`src/rtl/array8_minmax_scan.sv`:
```
// Scan engine: walks the 8-entry array read port and reports unsigned min/max with indices.
// Optional sum output is enabled by defining ARRAY8_SCAN_SUM_EN.
module array8_minmax_scan #(
  parameter int unsigned DW = 16,
  parameter int unsigned N  = 8
) (
  input  logic          clk,
  input  logic          reset,
  input  logic          start,
  output logic          busy,
  output logic          done,
  output logic          arr_rd_en,
  output logic [2:0]    arr_rd_idx,
  input  logic [DW-1:0] arr_rd_data,
  output logic [DW-1:0] min_val,
  output logic [2:0]    min_idx,
  output logic [DW-1:0] max_val,
  output logic [2:0]    max_idx
`ifdef ARRAY8_SCAN_SUM_EN
  ,
  output logic [DW+2:0] sum
`endif
);

  localparam logic [2:0] LAST = 3'(N - 1);

  typedef enum logic [1:0] {IDLE, READ, DRAIN, DONE} state_t;

  state_t        state;
  logic          cap_valid;
  logic [2:0]    cap_idx;
  logic [DW-1:0] wmin, wmax, nmin, nmax;
  logic [2:0]    wmin_idx, wmax_idx, nmin_idx, nmax_idx;
`ifdef ARRAY8_SCAN_SUM_EN
  logic [DW+2:0] wsum, nsum;
`endif

  // Next working values; the outputs load from these in DRAIN so the
  // index-7 word is already folded in when DONE presents the result.
  always_comb begin
    nmin     = wmin;
    nmin_idx = wmin_idx;
    nmax     = wmax;
    nmax_idx = wmax_idx;
    if (cap_valid) begin
      if (cap_idx == '0 || arr_rd_data < wmin) begin
        nmin     = arr_rd_data;
        nmin_idx = cap_idx;
      end
      if (cap_idx == '0 || arr_rd_data > wmax) begin
        nmax     = arr_rd_data;
        nmax_idx = cap_idx;
      end
    end
`ifdef ARRAY8_SCAN_SUM_EN
    nsum = wsum;
    if (cap_valid) nsum = wsum + {3'b000, arr_rd_data};
`endif
  end

  always_ff @(posedge clk) begin
    if (reset) begin
      state      <= IDLE;
      busy       <= 1'b0;
      done       <= 1'b0;
      arr_rd_en  <= 1'b0;
      arr_rd_idx <= '0;
      cap_valid  <= 1'b0;
      cap_idx    <= '0;
      wmin       <= '0;
      wmin_idx   <= '0;
      wmax       <= '0;
      wmax_idx   <= '0;
      min_val    <= '0;
      min_idx    <= '0;
      max_val    <= '0;
      max_idx    <= '0;
`ifdef ARRAY8_SCAN_SUM_EN
      wsum       <= '0;
      sum        <= '0;
`endif
    end else begin
      cap_valid <= arr_rd_en;
      cap_idx   <= arr_rd_idx;
      wmin      <= nmin;
      wmin_idx  <= nmin_idx;
      wmax      <= nmax;
      wmax_idx  <= nmax_idx;
`ifdef ARRAY8_SCAN_SUM_EN
      wsum      <= nsum;
`endif
      unique case (state)
        IDLE: begin
          done <= 1'b0;
          if (start) begin
            state      <= READ;
            busy       <= 1'b1;
            arr_rd_en  <= 1'b1;
            arr_rd_idx <= '0;
            cap_valid  <= 1'b0;
            cap_idx    <= '0;
`ifdef ARRAY8_SCAN_SUM_EN
            wsum       <= '0;
`endif
          end
        end
        READ: begin
          if (arr_rd_idx == LAST) begin
            state      <= DRAIN;
            arr_rd_en  <= 1'b0;
            arr_rd_idx <= '0;
          end else begin
            arr_rd_idx <= arr_rd_idx + 3'd1;
          end
        end
        DRAIN: begin
          state   <= DONE;
          busy    <= 1'b0;
          done    <= 1'b1;
          min_val <= nmin;
          min_idx <= nmin_idx;
          max_val <= nmax;
          max_idx <= nmax_idx;
`ifdef ARRAY8_SCAN_SUM_EN
          sum     <= nsum;
`endif
        end
        DONE: begin
          state <= IDLE;
          done  <= 1'b0;
        end
        default: state <= IDLE;
      endcase
    end
  end

endmodule

```
`config.mk`:
```
export PLATFORM = asap7
export DESIGN_NAME = array8_minmax_scan
export DESIGN_NICKNAME = d
export VERILOG_FILES = /design/src/rtl/array8_minmax_scan.sv
export SDC_FILE = /design/constraint.sdc
export NUM_CORES = 1
export LEC_CHECK = 0
export ABC_CLOCK_PERIOD_IN_PS = 990
export BUFFER_PORTS_ARGS = -buffer_cell BUFx4_ASAP7_75t_R
export CORE_UTILIZATION = 47
export CORNER = TC
export CTS_CLUSTER_SIZE = 24
export DETAILED_ROUTE_END_ITERATION = 6
export PLACE_DENSITY_LB_ADDON = 0.25
export SLEW_MARGIN = 5
export SYNTH_ARGS = -nofsm -noshare
export SYNTH_HDL_FRONTEND = slang
export SYNTH_SLANG_ARGS = --single-unit
```
`constraint.sdc`:
```
# times in ps, capacitances in fF
create_clock -name clk -period 990 [get_ports clk]
set_input_delay 198 -clock clk [delete_from_list [all_inputs] [get_ports clk]]
set_output_delay 198 -clock clk [all_outputs]
set_load 2 [all_outputs]
```
==> impl_results.md, run 1 <==
- Rel. slew slack: 34.3%
- Max-cap viol count: 0
- M4 WL: 89 um
- Worst-path cell chain: BUFx4, XOR2x1, OA211x2, OA211x2, AO31x2, AOI211x1, BUFx3, NOR2x2, OA211x2
- Pre-CTS setup slack: 350 ps
- Clock-pin slew on the worst setup and hold paths: 24 ps
- Setup WS post-layout: 407 ps
- Vias in the first global route: 4497
- Yosys warns: 1
- DRC Markers: 0
- Die Wd: 14.1 um
- WL/cell: 2.10 um
- Origin of the critical flop-to-flop path: wmax[7]
- Routability congestion estimate: ~0.55
- Final hold viol count: 0
- First-pass GRT wire length: ~2100 um
- I/O pins: 63
- Leakage: 72.5 nW
- Length of the first detailed-routing pass in iterations: 3
- Setup violators final: 0
- Largest net degree at the start of global routing: 52
- Die H: ~14 um
- Synth-to-layout area growth: 9.86%
- # diodes: 0
- Syn Inst Count: 519
- Core box area: 143 um^2
- Arr. time, crit path: 641 ps
- Ys flop type: DFFHQNx1
- Maximum clock frequency: approximately 1.7 GHz
- Syn nets: 538
- Slowest stage cell, crit path: AOI211x1
- CTS Buf Count: 9
- Synth cell types: 34
- Worst-Skew Late Latency: 65 ps
- Crit path largest cell delay: 97 ps
- HP Class: flop to flop
- CP Launch Point: arr_rd_data[7]
- Worst Setup Start Kind: input port
- Max-slew violation total from the final report: 0
- # port buffers: between 60 and 70
- Clock Skew: between 4 and 5 ps
- Max H-tree Level: 3
- Critical path class: input port to flop
- Commonest non-fill, non-tap cell in the layout: DFFHQNx1
- Antenna Nets Post-Route: 0
- Delay-heaviest family, CP: compound AO/OA/AOI/OAI gates
- Mapped Avg Cell Area: 0.132 um^2
- WP buf/inv: 2
- PD cells: 2600 nW/um^2
- CTS tree: built
- Synthesized cell area: 68.5 um^2
- Ratio of cells with drive above 1 in the final layout: 39.1%
- Sink Count: 88
- Max Fanout on Critical Path: 32
- Final wirelength: 1340 um
- Setup crit end kind: flop
- Worst vdd ir: 0.851 mV
- Final period util: between 50% and 60%
- Grt total ovfl: 0
- RSZ-0062 raised after global routing: false
- Required time of the critical path: about 1000 ps
- Most frequent cells in the layout: 88 x DFFHQNx1, 71 x BUFx4, 68 x INVx1
- Hold Path Origin: min_val[0]
- M3 WL post-DR: 677 um
- Reg2Reg Setup Slack: roughly 510 ps
- Via/cell ratio: 7.44
- CTS resizes: 0
- Ys async rst share: 0%
- Clock root buffer: BUFx4
- Setup TNS Final: 0 ps
- Period minus WS final: around 580 ps
- Die footprint: 198 um^2
- Crit path top cell by count: OA211x2
- Max Root-Sink Buffers: 2
- Num rows: between 40 and 50
- Initial Utilization: between 40% and 50%
- Hold slack: 60.6 ps
- #FFs+latches synth: 88
- Post-CTS Setup Inserts: 0
- Run status: finished, final reports clean
- Seq/Total Area, Yosys: 37.5%
- Final nets: 568
- Routed via count: between 4000 and 5000
- Starting DRC count in detailed routing: 90
- M2 WL: about 530 um
- CTS Hold Bufs: 0
- Worst-Margin Slew: approximately 210 ps
- GRT Util Overall: 8.48%
- Dpl hpwl: 945 um
routing by layer:
metal,GRT usage (%),part of all wire [%],vias to the layer above
M1,-,-,1877
M2,18.6,39,2635
M3,17.2,50,211
M4,2.63,6.6,46
M5,2.87,3.4,0
M6,0,0,0
M7,0,0,-
final timing paths:
kind / end / cells after the start
worst max-delay path: wmax[2] / 9
worst min-delay path: min_val[0] / 1
worst max register to register: wmax[3] / 8
worst min register to register: min_val[0] / 1
sequential cells by signal, summed over array words and instances (netlist names), 2 cells and up:
signal	flops
max_val	16
min_val	16
wmax	16
wmin	16
arr_rd_idx	3
cap_idx	3
max_idx	3
min_idx	3
wmax_idx	3
wmin_idx	3
state	2
synthesized netlist by cell type (2+ instances only):
cell type	count	area, um^2
XOR2x1	3	0.525
BUFx6f	4	0.583
DFFHQNx1	88	25.7
BUFx3	9	0.787
AND2x2	14	1.22
AO22x1	8	1.05
AND4x1	5	0.510
AOI221x1	16	3.27
BUFx2	32	2.33
NAND2x1	22	1.92
AOI21x1	33	3.85
OA22x2	4	0.583
XOR2x2	12	1.92
AOI22x1	2	0.292
OA21x2	24	2.45
OAI21x1	4	0.467
AO31x2	2	0.467
AO21x1	7	0.612
INVx1	68	2.97
OR2x2	26	2.27
OA211x2	41	4.78
BUFx4f	2	0.233
AND5x1	2	0.233
NOR2x2	2	0.292
AO32x1	8	0.933
MAJx2	5	0.656
AND3x1	11	0.962
OA31x2	3	0.656
OR4x1	17	1.74
OR3x1	41	3.59
cell type report:
type	count	area, um^2
multi-input combinational	316	35.9
sequential	88	25.7
timing repair buffer	66	6.68
fill	781	67.9
clock buffer	15	1.44
inverter	68	2.97
tap	88	2.57
where the power goes:
part	total (mW)	switching (mW)	internal [mW]
Clock	0.0576	0.0336	0.0240
Combinational	0.0270	0.0146	0.0124
Sequential	0.111	0.00235	0.109
cell families after synthesis:
kind of cell	share of synthesized area, %
adder cells (fa/ha/maj)	0.958
AND/OR/NAND/NOR	18.6
buffers and inverters	10.1
AO/OA/AOI/OAI	29.0
XOR/XNOR	3.81
flip-flops	37.5
through the flow:
stage	cell area [um^2]	utilization, %	instances	total power, mW
6_report	75.2	52.6	641	0.196
5_1_grt	75.2	52.6	641	0.201
4_1_cts	75.2	52.6	641	0.196
3_5_place_dp	73.8	51.6	626	0.142
3_3_place_gp	73.8	51.6	626	0.142
2_1_floorplan	68.5	-	519	0.139
No activity file was read; power rests on OpenSTA's default activity.
==> run 2: changes to the inputs <==
--- a/config.mk
+++ b/config.mk
@@ -5,7 +5,7 @@
 export SDC_FILE = /design/constraint.sdc
 export NUM_CORES = 1
 export LEC_CHECK = 0
-export ABC_CLOCK_PERIOD_IN_PS = 990
+export ABC_CLOCK_PERIOD_IN_PS = 483
 export BUFFER_PORTS_ARGS = -buffer_cell BUFx4_ASAP7_75t_R
 export CORE_UTILIZATION = 47
 export CORNER = TC
==> constraint.sdc (replaced) <==
# times in ps, capacitances in fF
create_clock -name clk -period 483 [get_ports clk]
set_input_delay 96.6 -clock clk [delete_from_list [all_inputs] [get_ports clk]]
set_output_delay 96.6 -clock clk [all_outputs]
set_load 2 [all_outputs]
==> impl_results.md, run 2 (synthesis results as in run 1) <==
- Pwr Total: 0.414 mW
- Die H: 14.1 um
- Largest net degree at the start of global routing: 37
- CTS Hold Bufs: 0
- CTS resizes: 0
- Crit path top cell by count: OA211x2
- Run status: finished, final reports clean
- Period minus WS final: 394 ps
- Clock power frac: 31.4%
- Max-slew violation total from the final report: 0
- Setup crit end kind: flop
- Grt total ovfl: 0
- Final std cells w/o fill: between 600 and 700
- Setup TNS Final: 0 ps
- Length of the first detailed-routing pass in iterations: 4
- Worst-Skew Late Latency: approximately 66 ps
- Synth-to-layout area growth: 11.7%
- Clock-pin slew on the worst setup and hold paths: around 25 ps
- Maximum clock frequency: 2.54 GHz
- Final nets: just under 600
- Setup WS post-layout: 88.8 ps
- Ratio of cells with drive above 1 in the final layout: between 40% and 50%
- Die footprint: 198 um^2
- Final wirelength: between 1000 and 1500 um
- RR Endpoint: wmax[15]
- Die Wd: 14.1 um
- Required time of the critical path: 544 ps
- Most frequent cells in the layout: 88 x DFFHQNx1, 71 x BUFx4, 68 x INVx1
- # placed instances: 635
- M4 usage: ~3.5%
- Via/cell ratio: 7.32
- Placed Area: approximately 75 um^2
- Setup violators final: 0
- WHS Path Cells: 1
- M3 usage: 16.7%
- Sequential share of power: roughly 55%
- PD cells: 5420 nW/um^2
- Sink Count: 88
- Slowest stage cell, crit path: DFFHQNx1
- Num rows: 44
- M2 GRT Util: 18.5%
- Pre-CTS setup slack: ~37 ps
- Core box area: 143 um^2
- Vias in the first global route: 4605
- Hold path endpoint: min_val[11]
- GRT Util Overall: 8.42%
- Rel. slew slack: 43.3%
- Critical path class: flop to flop
- Worst Setup Start Kind: flop
- Starting DRC count in detailed routing: 140
- Worst-path cell chain: XOR2x1, OA211x2, OA211x2, AO31x2, AOI211x1, BUFx3, NOR2x2, OA211x2
- Final hold viol count: 0
- CTS Buf Count: 9
- Final Util: 53.4%
- Initial Utilization: 47.8%
- Worst-Margin Slew: 182 ps
- Hold Path Origin: min_val[11]
- Comb pwr share: between 10% and 20%
- Clock Skew: 4.02 ps
- Worst vdd ir: 1.53 mV
- # diodes: 0
- Delay-heaviest family, CP: compound AO/OA/AOI/OAI gates
- Arr. time, crit path: 455 ps
- Hold slack: 61.1 ps
- Reg2Reg Setup Slack: 89 ps
- Leakage: 75.2 nW
- Post-CTS Setup Inserts: 0
- HP Class: flop to flop
- R2R cell count: 8
- RSZ-0062 raised after global routing: false
- Routability congestion estimate: 0.552
- GR peak layer: M2
- CTS tree: built
- NetSw: 0.108 mW
- Dpl hpwl: 944 um
- Max Fanout on Critical Path: 32
- WL/cell: a little over 2 um
- # port buffers: 62
- Clock root buffer: BUFx4
- Routed via count: 4768
- First-pass GRT wire length: 2160 um
- Design area: roughly 76 um^2
- Antenna Nets Post-Route: 0
- Final period util: 81.6%
- Commonest non-fill, non-tap cell in the layout: DFFHQNx1
- Crit path largest cell delay: 66 ps
- Max-cap viol count: 0
- Max H-tree Level: 3
- Internal power: 0.306 mW
- Max Root-Sink Buffers: 2
- Switching share of power: 26.1%
- DRC Markers: 0
- WP buf/inv: 1
- Origin of the critical flop-to-flop path: wmax[7]
- I/O pins: 63
## run 2: changes by cell type in the layout (fill, tap and decap cells not counted), sizes merged
cell,delta
INV,+1
BUF,+9
## run 2: worst max-delay path by stage
stage / endpoint / cells past startpoint / startpoint / slack [ps]
3_3_place_gp: wmax[3] / 9 / arr_rd_data[7] / 39
6_report: wmax[15] / 8 / wmax[7] / 89
4_1_cts: wmax[3] / 8 / wmax[7] / 98
3_5_place_dp: wmax[12] / 9 / arr_rd_data[7] / 37
2_1_floorplan: max_val[0] / 10 / arr_rd_data[6] / 106
5_1_grt: wmax[14] / 8 / wmax[7] / 85
## run 2: area by class of cell
type                       instances  area [um^2]
clock buffer                      15         1.57
clock inverter                     1        0.102
multi-input combinational        316         35.9
timing repair buffer              75         7.70
sequential                        88         25.7
tap                               88         2.57
inverter                          68         2.97
fill                             742         66.6
## run 2: power by group through the flow
| stage | sequential, mW | combinational [mW] | clock [mW] |
|---|---|---|---|
| after detailed placement | 0.237 | 0.0566 | 0 |
| after global routing | 0.228 | 0.0594 | 0.137 |
| final | 0.227 | 0.0568 | 0.130 |
| after floorplan | 0.236 | 0.0500 | 0 |
| after CTS | 0.227 | 0.0568 | 0.131 |
| after global placement | 0.236 | 0.0561 | 0 |
## run 2: metal layers
layer  vias up  wire length, um
M5           0               39
M6           0                0
M4          43              122
M7           -                0
M1        1894                -
M3         239              646
M2        2592              527
==> run 3: changes to the inputs <==
--- a/config.mk
+++ b/config.mk
@@ -5,7 +5,7 @@
 export SDC_FILE = /design/constraint.sdc
 export NUM_CORES = 1
 export LEC_CHECK = 0
-export ABC_CLOCK_PERIOD_IN_PS = 483
+export ABC_CLOCK_PERIOD_IN_PS = 320
 export BUFFER_PORTS_ARGS = -buffer_cell BUFx4_ASAP7_75t_R
 export CORE_UTILIZATION = 47
 export CORNER = TC
==> constraint.sdc (replaced) <==
# times in ps, capacitances in fF
create_clock -name clk -period 320 [get_ports clk]
set_input_delay 64 -clock clk [delete_from_list [all_inputs] [get_ports clk]]
set_output_delay 64 -clock clk [all_outputs]
set_load 2 [all_outputs]
==> impl_results.md, run 3 (synthesis results as in run 1) <==
- # placed instances: 686
- Rel. slew slack: about 53%
- Setup violators final: 48
- Routed via count: 5156
- GRT Util Overall: 9.10%
- Critical path class: flop to flop
- Run status: complete, but fails checks
- Core box area: 143 um^2
- Initial Utilization: 47.8%
- Routability congestion estimate: 0.549
- Final hold viol count: 0
- Setup WS post-layout: -16.3 ps
- M2 GRT Util: 20.0%
- Failing checks: negative setup slack
- Required time of the critical path: 382 ps
- Origin of the critical flop-to-flop path: wmax[6]
- Clock root buffer: BUFx4
- Die H: 14.1 um
- Max H-tree Level: 3
- Maximum clock frequency: 2.97 GHz
- Clock-pin slew on the worst setup and hold paths: 26 ps
- RSZ-0062 raised after global routing: true
- Setup crit end kind: flop
- Ratio of cells with drive above 1 in the final layout: 46.6%
- Starting DRC count in detailed routing: 104
- R2R cell count: 8
- Sink Count: 88
- HP Class: input port to flop
- Worst-Margin Slew: between 150 and 200 ps
- Die footprint: 198 um^2
- CP Launch Point: wmax[6]
- Hold Path Origin: reset
- Setup crit end: max_val[7]
- Final wirelength: approximately 1500 um
- Comb pwr share: 17.1%
- Slowest stage cell, crit path: DFFHQNx1
- CTS tree: built
- Final std cells w/o fill: around 710
- Worst-Skew Late Latency: 66 ps
- Worst vdd ir: 2.04 mV
- Vias in the first global route: 4973
- Via/cell ratio: 7.22
- Clock Skew: approximately 4.3 ps
- Arr. time, crit path: between 300 and 400 ps
- Max Fanout on Critical Path: 8
- Crit path top cell by count: OA211x2
- Sequential share of power: 53.6%
- Die Wd: 14.1 um
- I/O pins: 63
- RR Endpoint: max_val[7]
- Reg2Reg Setup Slack: -16 ps
- Leakage: roughly 89 nW
- M3 usage: 18.9%
- Final period util: 105%
- # diodes: 0
- Synth-to-layout area growth: 22.2%
- DRC Markers: 0
- WL/cell: 2.06 um
- Fillers: between 700 and 800
- Max-slew violation total from the final report: 0
- NetSw: about 0.17 mW
- First-pass GRT wire length: between 2000 and 2500 um
- Most frequent cells in the layout: 88 x DFFHQNx1, 71 x BUFx4, 68 x INVx1
- Worst-path cell chain: XOR2x1, OA211x2, OA211x2, AND3x1, AO21x2, BUFx6f, OR4x1, OA211x2
- Largest net degree at the start of global routing: between 40 and 50
- Clock power frac: 29.3%
- CTS Buf Count: 9
- # port buffers: 62
- Commonest non-fill, non-tap cell in the layout: DFFHQNx1
- Final nets: 641
- PD cells: roughly 7600 nW/um^2
- Max Root-Sink Buffers: 2
- Worst Setup Start Kind: flop
- Switching share of power: 26.6%
- Antenna Nets Post-Route: 0
- Internal power: 0.470 mW
- Crit path largest cell delay: 67 ps
- GR peak layer: M2
- Period minus WS final: 336 ps
- M4 usage: 2.39%
- Max-cap viol count: 0
- Num rows: 44
- Dpl hpwl: 1040 um
- Setup TNS Final: -546 ps
- Grt total ovfl: 0
- Length of the first detailed-routing pass in iterations: 4
run 3: cell types whose count changed in the layout (fill, tap and decap cells not counted), sizes merged:
cell  before  now
BUF       90  152
INV       69   70
run 3: layer usage:
layer	routed length, um	vias up
M7	0	-
M6	0	0
M5	42	0
M4	99	45
M3	743	258
M2	582	2833
M1	-	2020
run 3: timing repair:
| item | in CTS | in global routing |
|---|---|---|
| hold buffers | 0 | 0 |
| cloned | 0 | 4 |
| setup buffers | 0 | 9 |
| gates resized for setup | 0 | 15 |
| pin swaps | 0 | 22 |
| endpoints found under the setup margin | 38 | 66 |
run 3: metrics by stage:
step / total power, mW / hold slack (ps) / setup WS, ps / util (%) / instance area (um^2)
finish: 0.640 / 35.1 / -16.3 / 58.5 / 83.7
global route: 0.656 / 32.2 / -22.9 / 58.5 / 83.7
CTS: 0.634 / 33.8 / -17.6 / 57.1 / 81.7
detailed placement: 0.459 / 60.8 / -36.1 / 56.0 / 80.1
global placement: 0.458 / 61.2 / -33.3 / 56.0 / 80.1
floorplan: 0.437 / 58.5 / -14.8 / - / 70.0
run 3: how the worst min path moves through the flow:
stage | end | slack [ps] | cells after the start
after floorplan | min_val[12] | 59 | 1
after global placement | min_val[4] | 61 | 1
after detailed placement | min_val[15] | 61 | 1
after CTS | cap_valid | 34 | 3
after global routing | cap_valid | 32 | 3
final | cap_valid | 35 | 3
run 3: power by group through the flow:
stage	Combinational, mW	Sequential, mW	Clock [mW]
after CTS	0.103	0.343	0.188
final	0.110	0.343	0.187
after detailed placement	0.102	0.357	0
after global placement	0.101	0.357	0
after global routing	0.114	0.343	0.199
after floorplan	0.0812	0.356	0
run 3: worst max-delay path: cells and delay by family (launching register included):
family                    cells  cell delay, ps
buffers and inverters         1              26
xor gates and xnor gates      1              32
and+or+nand+nor               2              56
DFF                           1              67
AOI/OAI and AO/OA             4             150
run 3: cell type report:
class	count	area (um^2)	share of cell area, %
Multi-Input combinational cell	316	36.3	43.4
Clock inverter	2	0.146	0.174
Clock buffer	13	1.39	1.66
Sequential cell	88	25.7	30.7
Inverter	68	2.97	3.55
Tap cell	88	2.57	3.07
Timing Repair Buffer	139	14.6	17.5
